==> config.mk <==
export PLATFORM = asap7
export DESIGN_NAME = xor_mismatch_counter
export DESIGN_NICKNAME = d
export VERILOG_FILES = /design/src/rtl/xor_pkg.sv /design/src/rtl/frame_bit_counter.sv /design/src/rtl/xor_mismatch_counter.sv
export SDC_FILE = /design/constraint.sdc
export NUM_CORES = 1
export LEC_CHECK = 0
export BUFFER_PORTS_ARGS = -buffer_cell BUFx2_ASAP7_75t_R
export CORE_ASPECT_RATIO = 0.9
export CORE_UTILIZATION = 35
export CORNER = TC
export CTS_BUF_LIST = BUFx2_ASAP7_75t_R BUFx4_ASAP7_75t_R BUFx8_ASAP7_75t_R
export DETAILED_ROUTE_END_ITERATION = 10
export MAX_ROUTING_LAYER = M5
export PLACE_DENSITY = 0.63
export SYNTH_ARGS = -nofsm -noshare
export SYNTH_HDL_FRONTEND = slang
export SYNTH_SLANG_ARGS = --single-unit
==> constraint.sdc <==
# times in ps, capacitances in fF
create_clock -name clk -period 205 [get_ports clk]
set_clock_uncertainty 20 [all_clocks]
set_input_delay 10.25 -clock clk [delete_from_list [all_inputs] [get_ports clk]]
set_output_delay 10.25 -clock clk [all_outputs]
set_load 10 [all_outputs]
==> src/rtl/xor_pkg.sv <==
// Shared definitions for the XOR-block family: FSM state encodings used by
// the stream-compare stages.
package xor_pkg;

  typedef enum logic [1:0] {
    ST_IDLE = 2'd0,
    ST_RUN  = 2'd1,
    ST_HOLD = 2'd2
  } state_e;

endpackage : xor_pkg

==> src/rtl/frame_bit_counter.sv <==
// Tracks the index of the next qualified bit within a frame and flags the
// terminal bit so the controller can close the frame on that beat.
module frame_bit_counter #(
  parameter int FRAME_LEN = 16,
  parameter int CNT_W     = $clog2(FRAME_LEN + 1)
) (
  input  logic clk,
  input  logic rst,
  input  logic clear_i,
  input  logic inc_i,
  output logic last_bit_o
);

  logic [CNT_W-1:0] idx_q;
  logic [CNT_W-1:0] idx_d;

  always_comb begin
    idx_d = idx_q;
    if (clear_i) begin
      idx_d = '0;
    end else if (inc_i) begin
      idx_d = idx_q + CNT_W'(1);
    end
  end

  always_ff @(posedge clk) begin
    if (rst) begin
      idx_q <= '0;
    end else begin
      idx_q <= idx_d;
    end
  end

  assign last_bit_o = (idx_q == CNT_W'(FRAME_LEN - 1));

endmodule : frame_bit_counter

==> src/rtl/xor_mismatch_counter.sv <==
// Counts asserted XOR results (Hamming distance) over a frame of FRAME_LEN
// qualified bits and presents the total with a done/out_ready handshake.
module xor_mismatch_counter
  import xor_pkg::*;
#(
  parameter  int FRAME_LEN = 16,
  localparam int CNT_W     = $clog2(FRAME_LEN + 1)
) (
  input  logic             clk,
  input  logic             rst,
  input  logic             start,
  input  logic             bit_valid,
  input  logic             y_in,
  input  logic             out_ready,
  output logic             busy,
  output logic             done,
  output logic [CNT_W-1:0] mismatch_cnt
);

  state_e           state_q, state_d;
  logic             busy_q, busy_d;
  logic             done_q, done_d;
  logic [CNT_W-1:0] cnt_q, cnt_d;

  logic start_frame;
  logic accept;
  logic last_bit;

  // A frame may open from IDLE, or straight out of HOLD when the result is
  // consumed in the same cycle (back-to-back frames).
  assign start_frame = start && ((state_q == ST_IDLE) ||
                                 ((state_q == ST_HOLD) && out_ready));
  assign accept      = (state_q == ST_RUN) && bit_valid;

  frame_bit_counter #(
    .FRAME_LEN (FRAME_LEN),
    .CNT_W     (CNT_W)
  ) u_frame_bit_counter (
    .clk        (clk),
    .rst        (rst),
    .clear_i    (start_frame),
    .inc_i      (accept),
    .last_bit_o (last_bit)
  );

  // Next-state logic.
  // NOTE: every combinational output gets a default first so no path can
  // leave it unassigned and infer a latch.
  always_comb begin
    state_d = state_q;
    unique case (state_q)
      ST_IDLE: if (start) state_d = ST_RUN;
      ST_RUN:  if (accept && last_bit) state_d = ST_HOLD;
      ST_HOLD: if (out_ready) state_d = start ? ST_RUN : ST_IDLE;
      default: state_d = ST_IDLE;
    endcase
  end

  // Output and accumulator next values; y_in is only looked at on accepted
  // beats, so X on it during stalls cannot reach the count.
  always_comb begin
    busy_d = (state_d == ST_RUN);
    done_d = (state_d == ST_HOLD);
    cnt_d  = cnt_q;
    if (start_frame) begin
      cnt_d = '0;
    end else if (accept) begin
      cnt_d = cnt_q + CNT_W'(y_in);
    end
  end

  // NOTE: state uses non-blocking assignments so every register samples the
  // pre-edge values regardless of process ordering.
  always_ff @(posedge clk) begin
    if (rst) begin
      state_q <= ST_IDLE;
      busy_q  <= 1'b0;
      done_q  <= 1'b0;
      cnt_q   <= '0;
    end else begin
      state_q <= state_d;
      busy_q  <= busy_d;
      done_q  <= done_d;
      cnt_q   <= cnt_d;
    end
  end

  assign busy         = busy_q;
  assign done         = done_q;
  assign mismatch_cnt = cnt_q;

endmodule : xor_mismatch_counter
# Word-level counts from Yosys, hierarchy flattened
# Index checks and enable logic that the tools add are counted.
[word_totals]
latch_bits = 0
output_inout_bits = 7
in_bits = 6
romBits = 0
wordCells = 24
mem_count = 0
reg_bits = 14
ram_bits = 0
[classes]
addsub = 2
n_shift = 0
n_lt_le_gt_ge = 0
n_mul = 0
bitwise = 0
div_mod_pow = 0
n_reduce_logical = 7
eq_ne = 5
muxes = 5
[ops]
columns = ["cell", "count"]
rows = [
  ["2-to-1 mux 2 bit", 3],
  ["case mux 2 bit (3 select lines)", 1],
  ["adder 5 x 1 -> 5 bit", 1],
  ["adder 5 x 1 -> 5 bit (second input constant)", 1],
  ["== test 5 x 4 -> 1 bit (second input constant)", 1],
  ["== test 2 x 1 -> 1 bit (second input constant)", 2],
  ["== test 2 bit (second input constant)", 2],
  ["logical AND 1 bit", 4],
  ["logical NOT 2 bit", 1],
  ["OR reduction 2 bit", 1],
  ["logical OR 1 bit", 1],
  ["2-to-1 mux 1 bit", 1],
]

# Logic depth before layout (Yosys ltp)
# Gate-level depths: netlist of the first run.
[logic_depth]
depth_word = 6
ltp_mapped = 4
mapped_depth_nobuf = 4

# Cells and area by module
# A second synthesis of the first run with hierarchy kept.
[unflattened]
cells_unflattened = 70
area_unflattened_um2 = 9.025
[by_module_without_submodules]
columns = ["module", "n_inst", "seq_area_each_um2", "area_per_inst_um2", "cells_each"]
rows = [
  ["xor_mismatch_counter", 1, 2.041, 5.380, 42],
  ["frame_bit_counter", 1, 1.458, 3.645, 28],
]

# Worst setup path after synthesis of the first run
# Ideal clock, no wire load.
[synth_timing]
path_kind = "reg-to-reg"
from = "register state_q[1]"
to = "register u_frame_bit_counter.idx_q[3]"
arrival_time_ps = 208.1
path_stages_with_launch = 5
setup_time_ps = 16.6
setup_slack_ps = -39.7
period_less_slack_ps = 244.7
required_ps = 168.4
path_buffers = 0
cell_sequence = "DFFHQNx1 INVx4 OR5x1 XOR2x2 AND2x4"
[synth_between]
elab_chain_cells = 5
word_cells_on_any_way = 8
classes_between = "eq/ne: 2; reduce/logical: 6"
[synth_lines]
columns = ["item", "line", "source"]
rows = [
  ["start, declared", "xor_mismatch_counter.sv:20", "state_e state_q, state_d;"],
  ["start signal, assigned", "xor_mismatch_counter.sv:81", "state_q <= state_d;"],
  ["== test 2 bit", "xor_mismatch_counter.sv:32", "((state_q == ST_HOLD) && out_ready));"],
  ["logical AND 1 bit", "xor_mismatch_counter.sv:32", ""],
  ["logical OR 1 bit", "xor_mismatch_counter.sv:31", "assign start_frame = start && ((state_q == ST_IDLE) ||"],
  ["logical AND 1 bit", "xor_mismatch_counter.sv:31", ""],
  ["OR reduction 2 bit (no line)", "-", ""],
  ["end signal, assigned", "frame_bit_counter.sv:30", "idx_q <= idx_d;"],
  ["end, declared", "frame_bit_counter.sv:14", "logic [CNT_W-1:0] idx_q;"],
]
# Parallel ways exist; a longest one is shown, timed or not.
# A chain may end at the register's enable or synchronous reset.

# Worst setup path in the final report of the first run
# Same ends and word-level chain as after synthesis.

==> results of run 1 <==
## synthesized netlist by cell type
library cell  count
XOR2x2            1
OAI21x1           5
AND3x1            5
INVx4             1
OR2x2             1
NAND2x1           5
OR5x1             2
DFFHQNx1         12
INVx1            10
AOI21x1           2
OR5x2             1
AND2x4            1
OR4x1             4
XNOR2x1           1
AND3x2            1
AND2x2            2
OA21x2            1
OA211x2           2
OR3x1             4
NOR2x1            1
## metal layers
metal / wire length [µm] / part of all wire / track usage
M2: 66 / 0.47 / 0.100
M3: 58 / 0.41 / 0.0750
M4: 8 / 0.057 / 0.0252
M5: 7 / 0.050 / 0.0216
M6: 0 / 0 / -
M7: 0 / 0 / -
## cell families after synthesis
| family | after synthesis | synth area share |
|---|---|---|
| AOI/OAI and AO/OA | 10 | 0.142 |
| buffers and inverters | 11 | 0.0647 |
| DFF | 12 | 0.432 |
| xor gates and xnor gates | 2 | 0.0414 |
| and+or+nand+nor | 27 | 0.320 |
## worst paths after layout
check | end | slack (ps) | depth (start not counted)
hold / removal | mismatch_cnt[1] | 3 | 4
setup / recovery | u_frame_bit_counter.idx_q[3] | -25 | 4
hold reg to reg | u_frame_bit_counter.idx_q[4] | 49 | 2
setup reg to reg | u_frame_bit_counter.idx_q[3] | -25 | 4
## stage by stage
step | total power [mW] | area [µm²] | util | cells
2_1_floorplan | 0.0835 | 8.16 | - | 62
3_3_place_gp | 0.0887 | 11.1 | 0.512 | 119
3_5_place_dp | 0.0886 | 11.1 | 0.512 | 119
4_1_cts | 0.127 | 12.0 | 0.554 | 130
5_1_grt | 0.129 | 12.1 | 0.560 | 130
6_report | 0.126 | 12.1 | 0.560 | 130
## power breakdown
group,total (mW),internal (mW),switching (mW)
logic,0.0179,0.00789,0.00995
clock network,0.0365,0.0151,0.0214
registers,0.0713,0.0702,0.00111
total,0.126,0.0932,0.0324
## final cells by class
type                    instances  area (µm²)  area share
flip-flops and latches         12        3.50       0.288
repair buffers                 32        2.68       0.221
inverters                      11       0.525      0.0432
well taps                      32       0.933      0.0768
multi-input cells              40        4.29       0.353
clock buffers                   3       0.219      0.0180
## state kept, by name (all words and copies together), names as in the netlist
name and count:
busy 1, mismatch_cnt 5, state_q 1, u_frame_bit_counter.idx_q 5
## worst reg2reg max path, delay by kind of cell (launching register included)
kind / cells / stage delay, ps
buffers and inverters: 1 / 15
flip-flops: 1 / 67
XOR/XNOR: 1 / 41
AND/OR/NAND/NOR: 2 / 80
## what timing repair did
item / CTS / global route
hold endpoints to repair: 12 / 0
setup endpoints to repair: 13 / 16
gates resized for setup: 3 / 5
hold buffers: 6 / 0
setup buffers: 1 / 0
pin swaps: 5 / 9
cloned: 1 / 0
==> flow_metrics.py, run 1 <==
metrics = {
    "sta": {
        "hold_ws_ps": 3.20,
        "fin_tns_setup_ps": -140,
        "finalCriticalPeriod_ps": 230,
        "slew_headroom": 0.842,
        "worst_slew_pin_slew_ps": 50.6,
        "hold_viol_final": 0,
        "min_period_over_period": 1.12,
        "setup_viol": 11,
        "rsz0062_at_grt": "yes",
        "maxSlewViolCount": 0,
        "fmax_ghz": 4.34,
        "layout_setup_ws_ps": -25.2,
    },
    "cts": {
        "htreeDepth": 1,
        "cts_sinks": 12,
        "cts_tree": "done",
        "clk_latency_ps": 41,
        "cts-root-buf": "BUFx2",
        "cts_buffers": 3,
        "clk_path_buf_depth": 2,
        "clkTransAtPathRegs_ps": 22,
    },
    "setup_path": {
        "r2r_start": "state_q[1]",
        "path_class": "flop to flop",
        "worstPathMaxFanout": 6,
        "crit_slowest_cell": "DFFHQNx1",
        "cp_cell_sequence": "INVx4 > OR5x1 > XOR2x2 > AND2x4",
        "setup.worst_path.start": "state_q[1]",
        "crit_family": "simple AND/OR/NAND/NOR gates",
        "cp.arrival_ps": 243,
        "cpPeakStageDelay_ps": 67,
        "required_ps": 218,
        "cp-end-kind": "flop",
        "crit_path_start_kind": "flop",
        "critPathBufInv": 1,
    },
    "routing": {
        "routed_via_density": 4.91,
        "num_vias": 638,
        "wl_per_cell_um": 1.08,
        "drtIter0Drc": 14,
        "route.detailed.drc": 0,
        "drt_first_pass_iters": 3,
        "ant_nets": 0,
        "routed_wl_um": 141,
    },
    "global_routing": {
        "grt_start_max_net_pins": 7,
        "grt_pass1_vias": 657,
        "track_usage": 0.0583,
        "gr-total-overflow": 0,
        "grt_pass1_wl_um": 259,
    },
    "logic_synthesis": {
        "avgSynthCellArea_um2": 0.131,
        "ys_seq_elements": 12,
        "synth.area.top_cells": "DFFHQNx1, OAI21x1, AND3x1",
        "syn_nets": 68,
        "yosysTopAreaCellShare": 0.432,
        "syn-cell-area_um2": 8.11,
        "synthDominantAreaCellType": "DFFHQNx1",
        "synth_cell_type_count": 20,
        "yosys_warnings": 1,
        "synth_cells": 62,
        "ys_seq_area_frac": 0.432,
    },
    "die": {
        "ios": 13,
        "initial_core_util": 0.374,
        "rows": 16,
        "chipHeight_um": 6.57,
        "coreArea_um2": 21.7,
        "die_w_um": 7.07,
        "die_area_um2": 46.4,
    },
    "final_layout": {
        "final_nets": 106,
        "fill_cells": 122,
        "drive_gt1_frac": 0.490,
        "final_common_cell": "BUFx2",
        "most-common-layout-cells": "BUFx2, BUFx3, DFFHQNx1, INVx1",
        "synthToLayoutAreaGrowth_pct": 49.8,
        "antennaDiodeCount": 0,
    },
    "power": {
        "leakage_nw": 12.5,
        "power_density_mw_per_mm2": 10300,
        "ir_drop_uv": 3790,
    },
    "placement": {
        "hpwl_um": 106,
        "dp_slack_ps": -27.3,
        "io_buffers": 12,
        "place_congestion": 0.508,
    },
    "run_status": {
        "outcome": "complete, but fails checks",
        "failed_checks": "negative setup slack",
    },
    "worst_hold_path": {
        "hold_path.class": "input port to flop",
        "min_from": "rst",
    },
    "job": {
        "maxCapViolations": 0,
    },
}
No activity file was read; power rests on OpenSTA's default activity.
==> run 2: changes to the inputs <==
--- a/config.mk
+++ b/config.mk
@@ -5,6 +5,7 @@
 export SDC_FILE = /design/constraint.sdc
 export NUM_CORES = 1
 export LEC_CHECK = 0
+export ABC_AREA = 1
 export BUFFER_PORTS_ARGS = -buffer_cell BUFx2_ASAP7_75t_R
 export CORE_ASPECT_RATIO = 0.9
 export CORE_UTILIZATION = 35
@@ -12,7 +13,8 @@
 export CTS_BUF_LIST = BUFx2_ASAP7_75t_R BUFx4_ASAP7_75t_R BUFx8_ASAP7_75t_R
 export DETAILED_ROUTE_END_ITERATION = 10
 export MAX_ROUTING_LAYER = M5
-export PLACE_DENSITY = 0.63
+export PLACE_DENSITY = 0.62
+export SLEW_MARGIN = 20
 export SYNTH_ARGS = -nofsm -noshare
 export SYNTH_HDL_FRONTEND = slang
 export SYNTH_SLANG_ARGS = --single-unit
==> flow_metrics.py, run 2 <==
metrics = {
    "run_status": {
        "outcome": "complete, but fails checks",
        "failed_checks": "negative setup slack",
    },
    "global_routing": {
        "grt_start_max_net_pins": 9,
        "grt_pass1_vias": 715,
        "grt_pass1_wl_um": 270,
        "track_usage": 0.0540,
        "gr-total-overflow": 0,
    },
    "logic_synthesis": {
        "synth_async_sr_flop_share": 0,
        "syn-cell-area_um2": 9.20,
        "synth_common_cells": "DFFHQNx1, NAND2x1, INVx1, AND3x1",
        "ys_seq_elements": 12,
        "synth.most_common_cell": "DFFHQNx1",
        "synth_cells": 71,
        "synth_ff_type": "DFFHQNx1",
        "yosys_warnings": 1,
        "yosysTopAreaCellShare": 0.380,
        "synth_cell_type_count": 19,
        "syn_nets": 77,
        "synthDominantAreaCellType": "DFFHQNx1",
        "avgSynthCellArea_um2": 0.130,
        "synth.area.top_cells": "DFFHQNx1, NAND2x1, AND3x1",
        "ys_seq_area_frac": 0.380,
    },
    "final_layout": {
        "fill_cells": 143,
        "synthToLayoutAreaGrowth_pct": 47.9,
        "seq_area_um2": 3.51,
        "multi_input_comb_area_um2": 4.97,
        "final_common_cell": "BUFx2",
        "antennaDiodeCount": 0,
        "drive_gt1_frac": 0.487,
        "final_nets": 120,
        "most-common-layout-cells": "BUFx2, BUFx3, DFFHQNx1, NAND2x1, INVx1",
        "fin_util": 0.554,
    },
    "power": {
        "combinationalPowerShare": 0.175,
        "leakage_nw": 13.1,
        "switchingPower_uw": 36.8,
        "power_uw": 138,
        "power_density_mw_per_mm2": 10200,
        "internal_power_uw": 101,
        "ir_drop_uv": 4760,
        "clock_power_share": 0.308,
        "pwr-share-seq": 0.517,
        "swShare": 0.266,
    },
    "worst_hold_path": {
        "min_from": "rst",
        "hold_path.class": "input port to flop",
        "holdPathStages": 5,
    },
    "die": {
        "die_w_um": 7.40,
        "ios": 13,
        "rows": 17,
        "die_area_um2": 50.8,
        "chipHeight_um": 6.86,
        "initial_core_util": 0.375,
        "coreArea_um2": 24.5,
    },
    "sta": {
        "finalCriticalPeriod_ps": 215,
        "maxSlewViolCount": 0,
        "hold_viol_final": 0,
        "fmax_ghz": 4.65,
        "setup_viol": 9,
        "slew_headroom": 0.838,
        "rsz0062_at_grt": "yes",
        "min_period_over_period": 1.05,
        "worst_slew_pin_slew_ps": 51.9,
        "layout_setup_ws_ps": -9.91,
        "fin_tns_setup_ps": -57.6,
    },
    "routing": {
        "wl_m2_um": 60,
        "num_vias": 692,
        "routed_via_density": 4.71,
        "drtIter0Drc": 2,
        "ant_nets": 0,
        "routed_wl_um": 151,
        "wl_per_cell_um": 1.03,
        "wl_m3_um": 71,
        "m4_length_um": 8,
        "route.detailed.drc": 0,
        "drt_first_pass_iters": 2,
    },
    "setup_path": {
        "cp.arrival_ps": 225,
        "path_class": "flop to flop",
        "crit_path_start_kind": "flop",
        "required_ps": 215,
        "r2r_start": "state_q[1]",
        "r2r_cells": 4,
        "setup.worst_path.start": "state_q[1]",
        "cp-end-kind": "flop",
        "worstPathMaxFanout": 6,
    },
    "cts": {
        "clk_path_buf_depth": 2,
        "cts-root-buf": "BUFx2",
        "clkTransAtPathRegs_ps": 21,
        "cts_buffers": 3,
        "htreeDepth": 1,
        "clk_latency_ps": 41,
        "cts_sinks": 12,
        "cts_tree": "done",
    },
    "placement": {
        "place_congestion": 0.507,
        "io_buffers": 12,
        "hpwl_um": 125,
    },
    "job": {
        "maxCapViolations": 0,
    },
}
[run 2: power groups by stage]
| stage | Combinational, mW | Clock (mW) | Sequential (mW) |
|---|---|---|---|
| floorplan | 0.0118 | 0 | 0.0745 |
| CTS | 0.0241 | 0.0435 | 0.0715 |
| finish | 0.0241 | 0.0426 | 0.0715 |
| global placement | 0.0197 | 0 | 0.0744 |
| global route | 0.0252 | 0.0457 | 0.0714 |
| detailed placement | 0.0199 | 0 | 0.0744 |
[run 2: cells by family (layout without fill, tap and decap cells)]
logic type	count (synthesis)	count (layout)	synth area share
buffers and inverters	14	56	0.0792
DFF	12	12	0.380
AOI/OAI and AO/OA	13	13	0.160
and+or+nand+nor	32	32	0.380
[run 2: path summary, 6_finish.rpt]
path,endpoint,slack [ps]
hold reg to reg,mismatch_cnt[3],44
setup / recovery,mismatch_cnt[2],-10
setup reg to reg,mismatch_cnt[2],-10
hold / removal,busy,2
[run 2: stage by stage]
stage,hold WS (ps),area [µm²],worst slack (ps),cells
global route,0.672,13.6,-17.3,147
floorplan,-17.0,9.24,-34.6,71
detailed placement,-0.00708,12.4,-20.0,132
CTS,0.916,13.5,-10.1,146
global placement,-0.182,12.4,-19.4,132
finish,1.83,13.6,-9.91,147
[run 2: final cells by class]
cell class | instances | area share
clock buffer | 4 | 0.0214
tap | 34 | 0.0729
sequential | 12 | 0.258
inverter | 14 | 0.0568
multi-input combinational | 45 | 0.365
timing repair buffer | 38 | 0.225
[run 2: repair_timing]
item | 4_1_cts | 5_1_grt
setup buffers | 3 | 1
endpoints found under the hold margin | 5 | 0
pin swaps | 2 | 4
resized for setup | 0 | 2
setup endpoints to repair | 9 | 12
hold buffers | 7 | 0
[run 2: critical path, cell delays in order (launching register included)]
cell and delay (ps):
DFFHQNx1 70, NAND3x2 38, NOR2x2 26, NAND2x1 23
AND3x1 27
[run 2: routing by layer]
layer / GRT usage / share of wire / vias to the layer above
M3: 0.0766 / 0.47 / 29
M2: 0.0865 / 0.40 / 343
M4: 0.0223 / 0.053 / 12
M7: - / 0 / -
M1: - / - / 308
M5: 0.0195 / 0.066 / 0
M6: - / 0 / 0
==> run 3: changes to the inputs <==
--- a/config.mk
+++ b/config.mk
@@ -14,6 +14,7 @@
 export DETAILED_ROUTE_END_ITERATION = 10
 export MAX_ROUTING_LAYER = M5
 export PLACE_DENSITY = 0.62
+export REMOVE_ABC_BUFFERS = 1
 export SLEW_MARGIN = 20
 export SYNTH_ARGS = -nofsm -noshare
 export SYNTH_HDL_FRONTEND = slang
==> flow_metrics.py, run 3 (synthesis results as in run 2) <==
metrics = {
    "sta": {
        "rsz0062_at_grt": "yes",
        "fmax_ghz": 4.62,
        "min_period_over_period": 1.05,
        "worst_slew_pin_slew_ps": 54.2,
        "slew_headroom": 0.831,
        "finalCriticalPeriod_ps": 216,
        "layout_setup_ws_ps": -11.2,
        "maxSlewViolCount": 0,
        "fin_tns_setup_ps": -89.3,
        "hold_viol_final": 0,
        "hold_ws_ps": 2.19,
        "setup_viol": 12,
    },
    "setup_path": {
        "path_class": "flop to flop",
        "regToRegSetupSlack_ps": -11,
        "crit_path_start_kind": "flop",
        "r2r_cells": 5,
        "r2r_end": "mismatch_cnt[2]",
        "cp_cell_sequence": "INVx5 > NAND3x2 > NOR2x2 > NAND2x1 > AND3x1",
        "crit_family": "simple AND/OR/NAND/NOR gates",
        "cp.arrival_ps": 225,
        "r2r_start": "busy",
        "cp-end-kind": "flop",
        "required_ps": 214,
        "cpPeakStageDelay_ps": 74,
        "worstPathMaxFanout": 5,
        "critPathBufInv": 1,
        "crit_slowest_cell": "DFFHQNx1",
    },
    "global_routing": {
        "grt_pass1_vias": 707,
        "grt_start_max_net_pins": 9,
        "track_usage": 0.0545,
        "gr-total-overflow": 0,
        "grt_pass1_wl_um": 272,
    },
    "routing": {
        "drt_first_pass_iters": 3,
        "num_vias": 664,
        "routed_wl_um": 149,
        "wl_per_cell_um": 1.04,
        "ant_nets": 0,
        "route.detailed.drc": 0,
        "routed_via_density": 4.64,
        "drtIter0Drc": 8,
    },
    "final_layout": {
        "drive_gt1_frac": 0.477,
        "final_nets": 116,
        "fin_util": 0.554,
        "synthToLayoutAreaGrowth_pct": 47.9,
        "most-common-layout-cells": "BUFx2, BUFx3, DFFHQNx1, NAND2x1, INVx1",
        "final_common_cell": "BUFx2",
        "instances_no_fill": 143,
        "antennaDiodeCount": 0,
    },
    "power": {
        "leakage_nw": 13.0,
        "ir_drop_uv": 5970,
        "power_density_mw_per_mm2": 10900,
    },
    "run_status": {
        "failed_checks": "negative setup slack",
        "outcome": "complete, but fails checks",
    },
    "placement": {
        "placed_cells": 130,
        "place_congestion": 0.478,
        "io_buffers": 12,
        "hpwl_um": 120,
        "dp_slack_ps": -17.9,
    },
    "worst_hold_path": {
        "hold_path.class": "input port to flop",
        "holdPathStages": 5,
        "worstHoldEndpoint": "busy",
        "min_from": "rst",
    },
    "die": {
        "die_w_um": 7.40,
        "initial_core_util": 0.375,
        "chipHeight_um": 6.86,
        "die_area_um2": 50.8,
        "ios": 13,
        "rows": 17,
        "coreArea_um2": 24.5,
    },
    "cts": {
        "htreeDepth": 1,
        "clk_path_buf_depth": 2,
        "cts-root-buf": "BUFx2",
        "clk_latency_ps": 41,
        "clkTransAtPathRegs_ps": 24,
        "cts_tree": "done",
        "cts_sinks": 12,
        "cts_buffers": 3,
    },
    "job": {
        "maxCapViolations": 0,
    },
}
==> run 3: cell count changes in the layout (fill, tap and decap cells not counted), sizes merged <==
cell  change
BUF       -4
==> run 3: worst register-to-register path: stages (launching register included) <==
cell	delay [ps]
DFFHQNx1	74
INVx5	14
NAND3x2	23
NOR2x2	24
NAND2x1	23
AND3x1	26
==> run 3: cell type report <==
cell class / count / area (µm²)
fill: 136 / 10.9
multi-input combinational: 45 / 5.16
sequential: 12 / 3.50
timing repair buffer: 34 / 2.83
tap: 34 / 0.991
inverter: 14 / 0.729
clock buffer: 4 / 0.394
==> run 3: what timing repair did <==
item / 4_1_cts / 5_1_grt
pin swaps: 7 / 2
endpoints found under the hold margin: 5 / 0
setup buffers: 2 / 0
gates resized for setup: 3 / 3
hold buffers: 7 / 0
setup endpoints to repair: 11 / 14
==> run 3: per-layer routing <==
layer,routed length (µm),up-vias,global-route usage
M5,4,0,0.0114
M3,73,21,0.0790
M2,60,334,0.0889
M4,11,10,0.0274
M6,0,0,-
M1,-,299,-
M7,0,-,-
==> run 3: report_power, final <==
group	internal [mW]	total, mW	switching [mW]
clock	0.0312	0.0543	0.0231
combinational	0.0104	0.0229	0.0125
sequential	0.0701	0.0714	0.00131
==> run 3: how the worst max path moves through the flow <==
stage,from,to,slack (ps),cells past startpoint
floorplan,state_q[1],mismatch_cnt[4],-41,6
global placement,busy,mismatch_cnt[4],-15,6
detailed placement,busy,u_frame_bit_counter.idx_q[3],-18,6
CTS,busy,mismatch_cnt[2],-13,5
global route,busy,mismatch_cnt[2],-20,5
finish,busy,mismatch_cnt[2],-11,5
==> run 3: through the flow <==
step	cell area, µm²	total power, mW
global route	13.6	0.153
finish	13.6	0.149
detailed placement	12.2	0.0934
CTS	13.4	0.149
global placement	12.2	0.0934
floorplan	9.20	0.0861
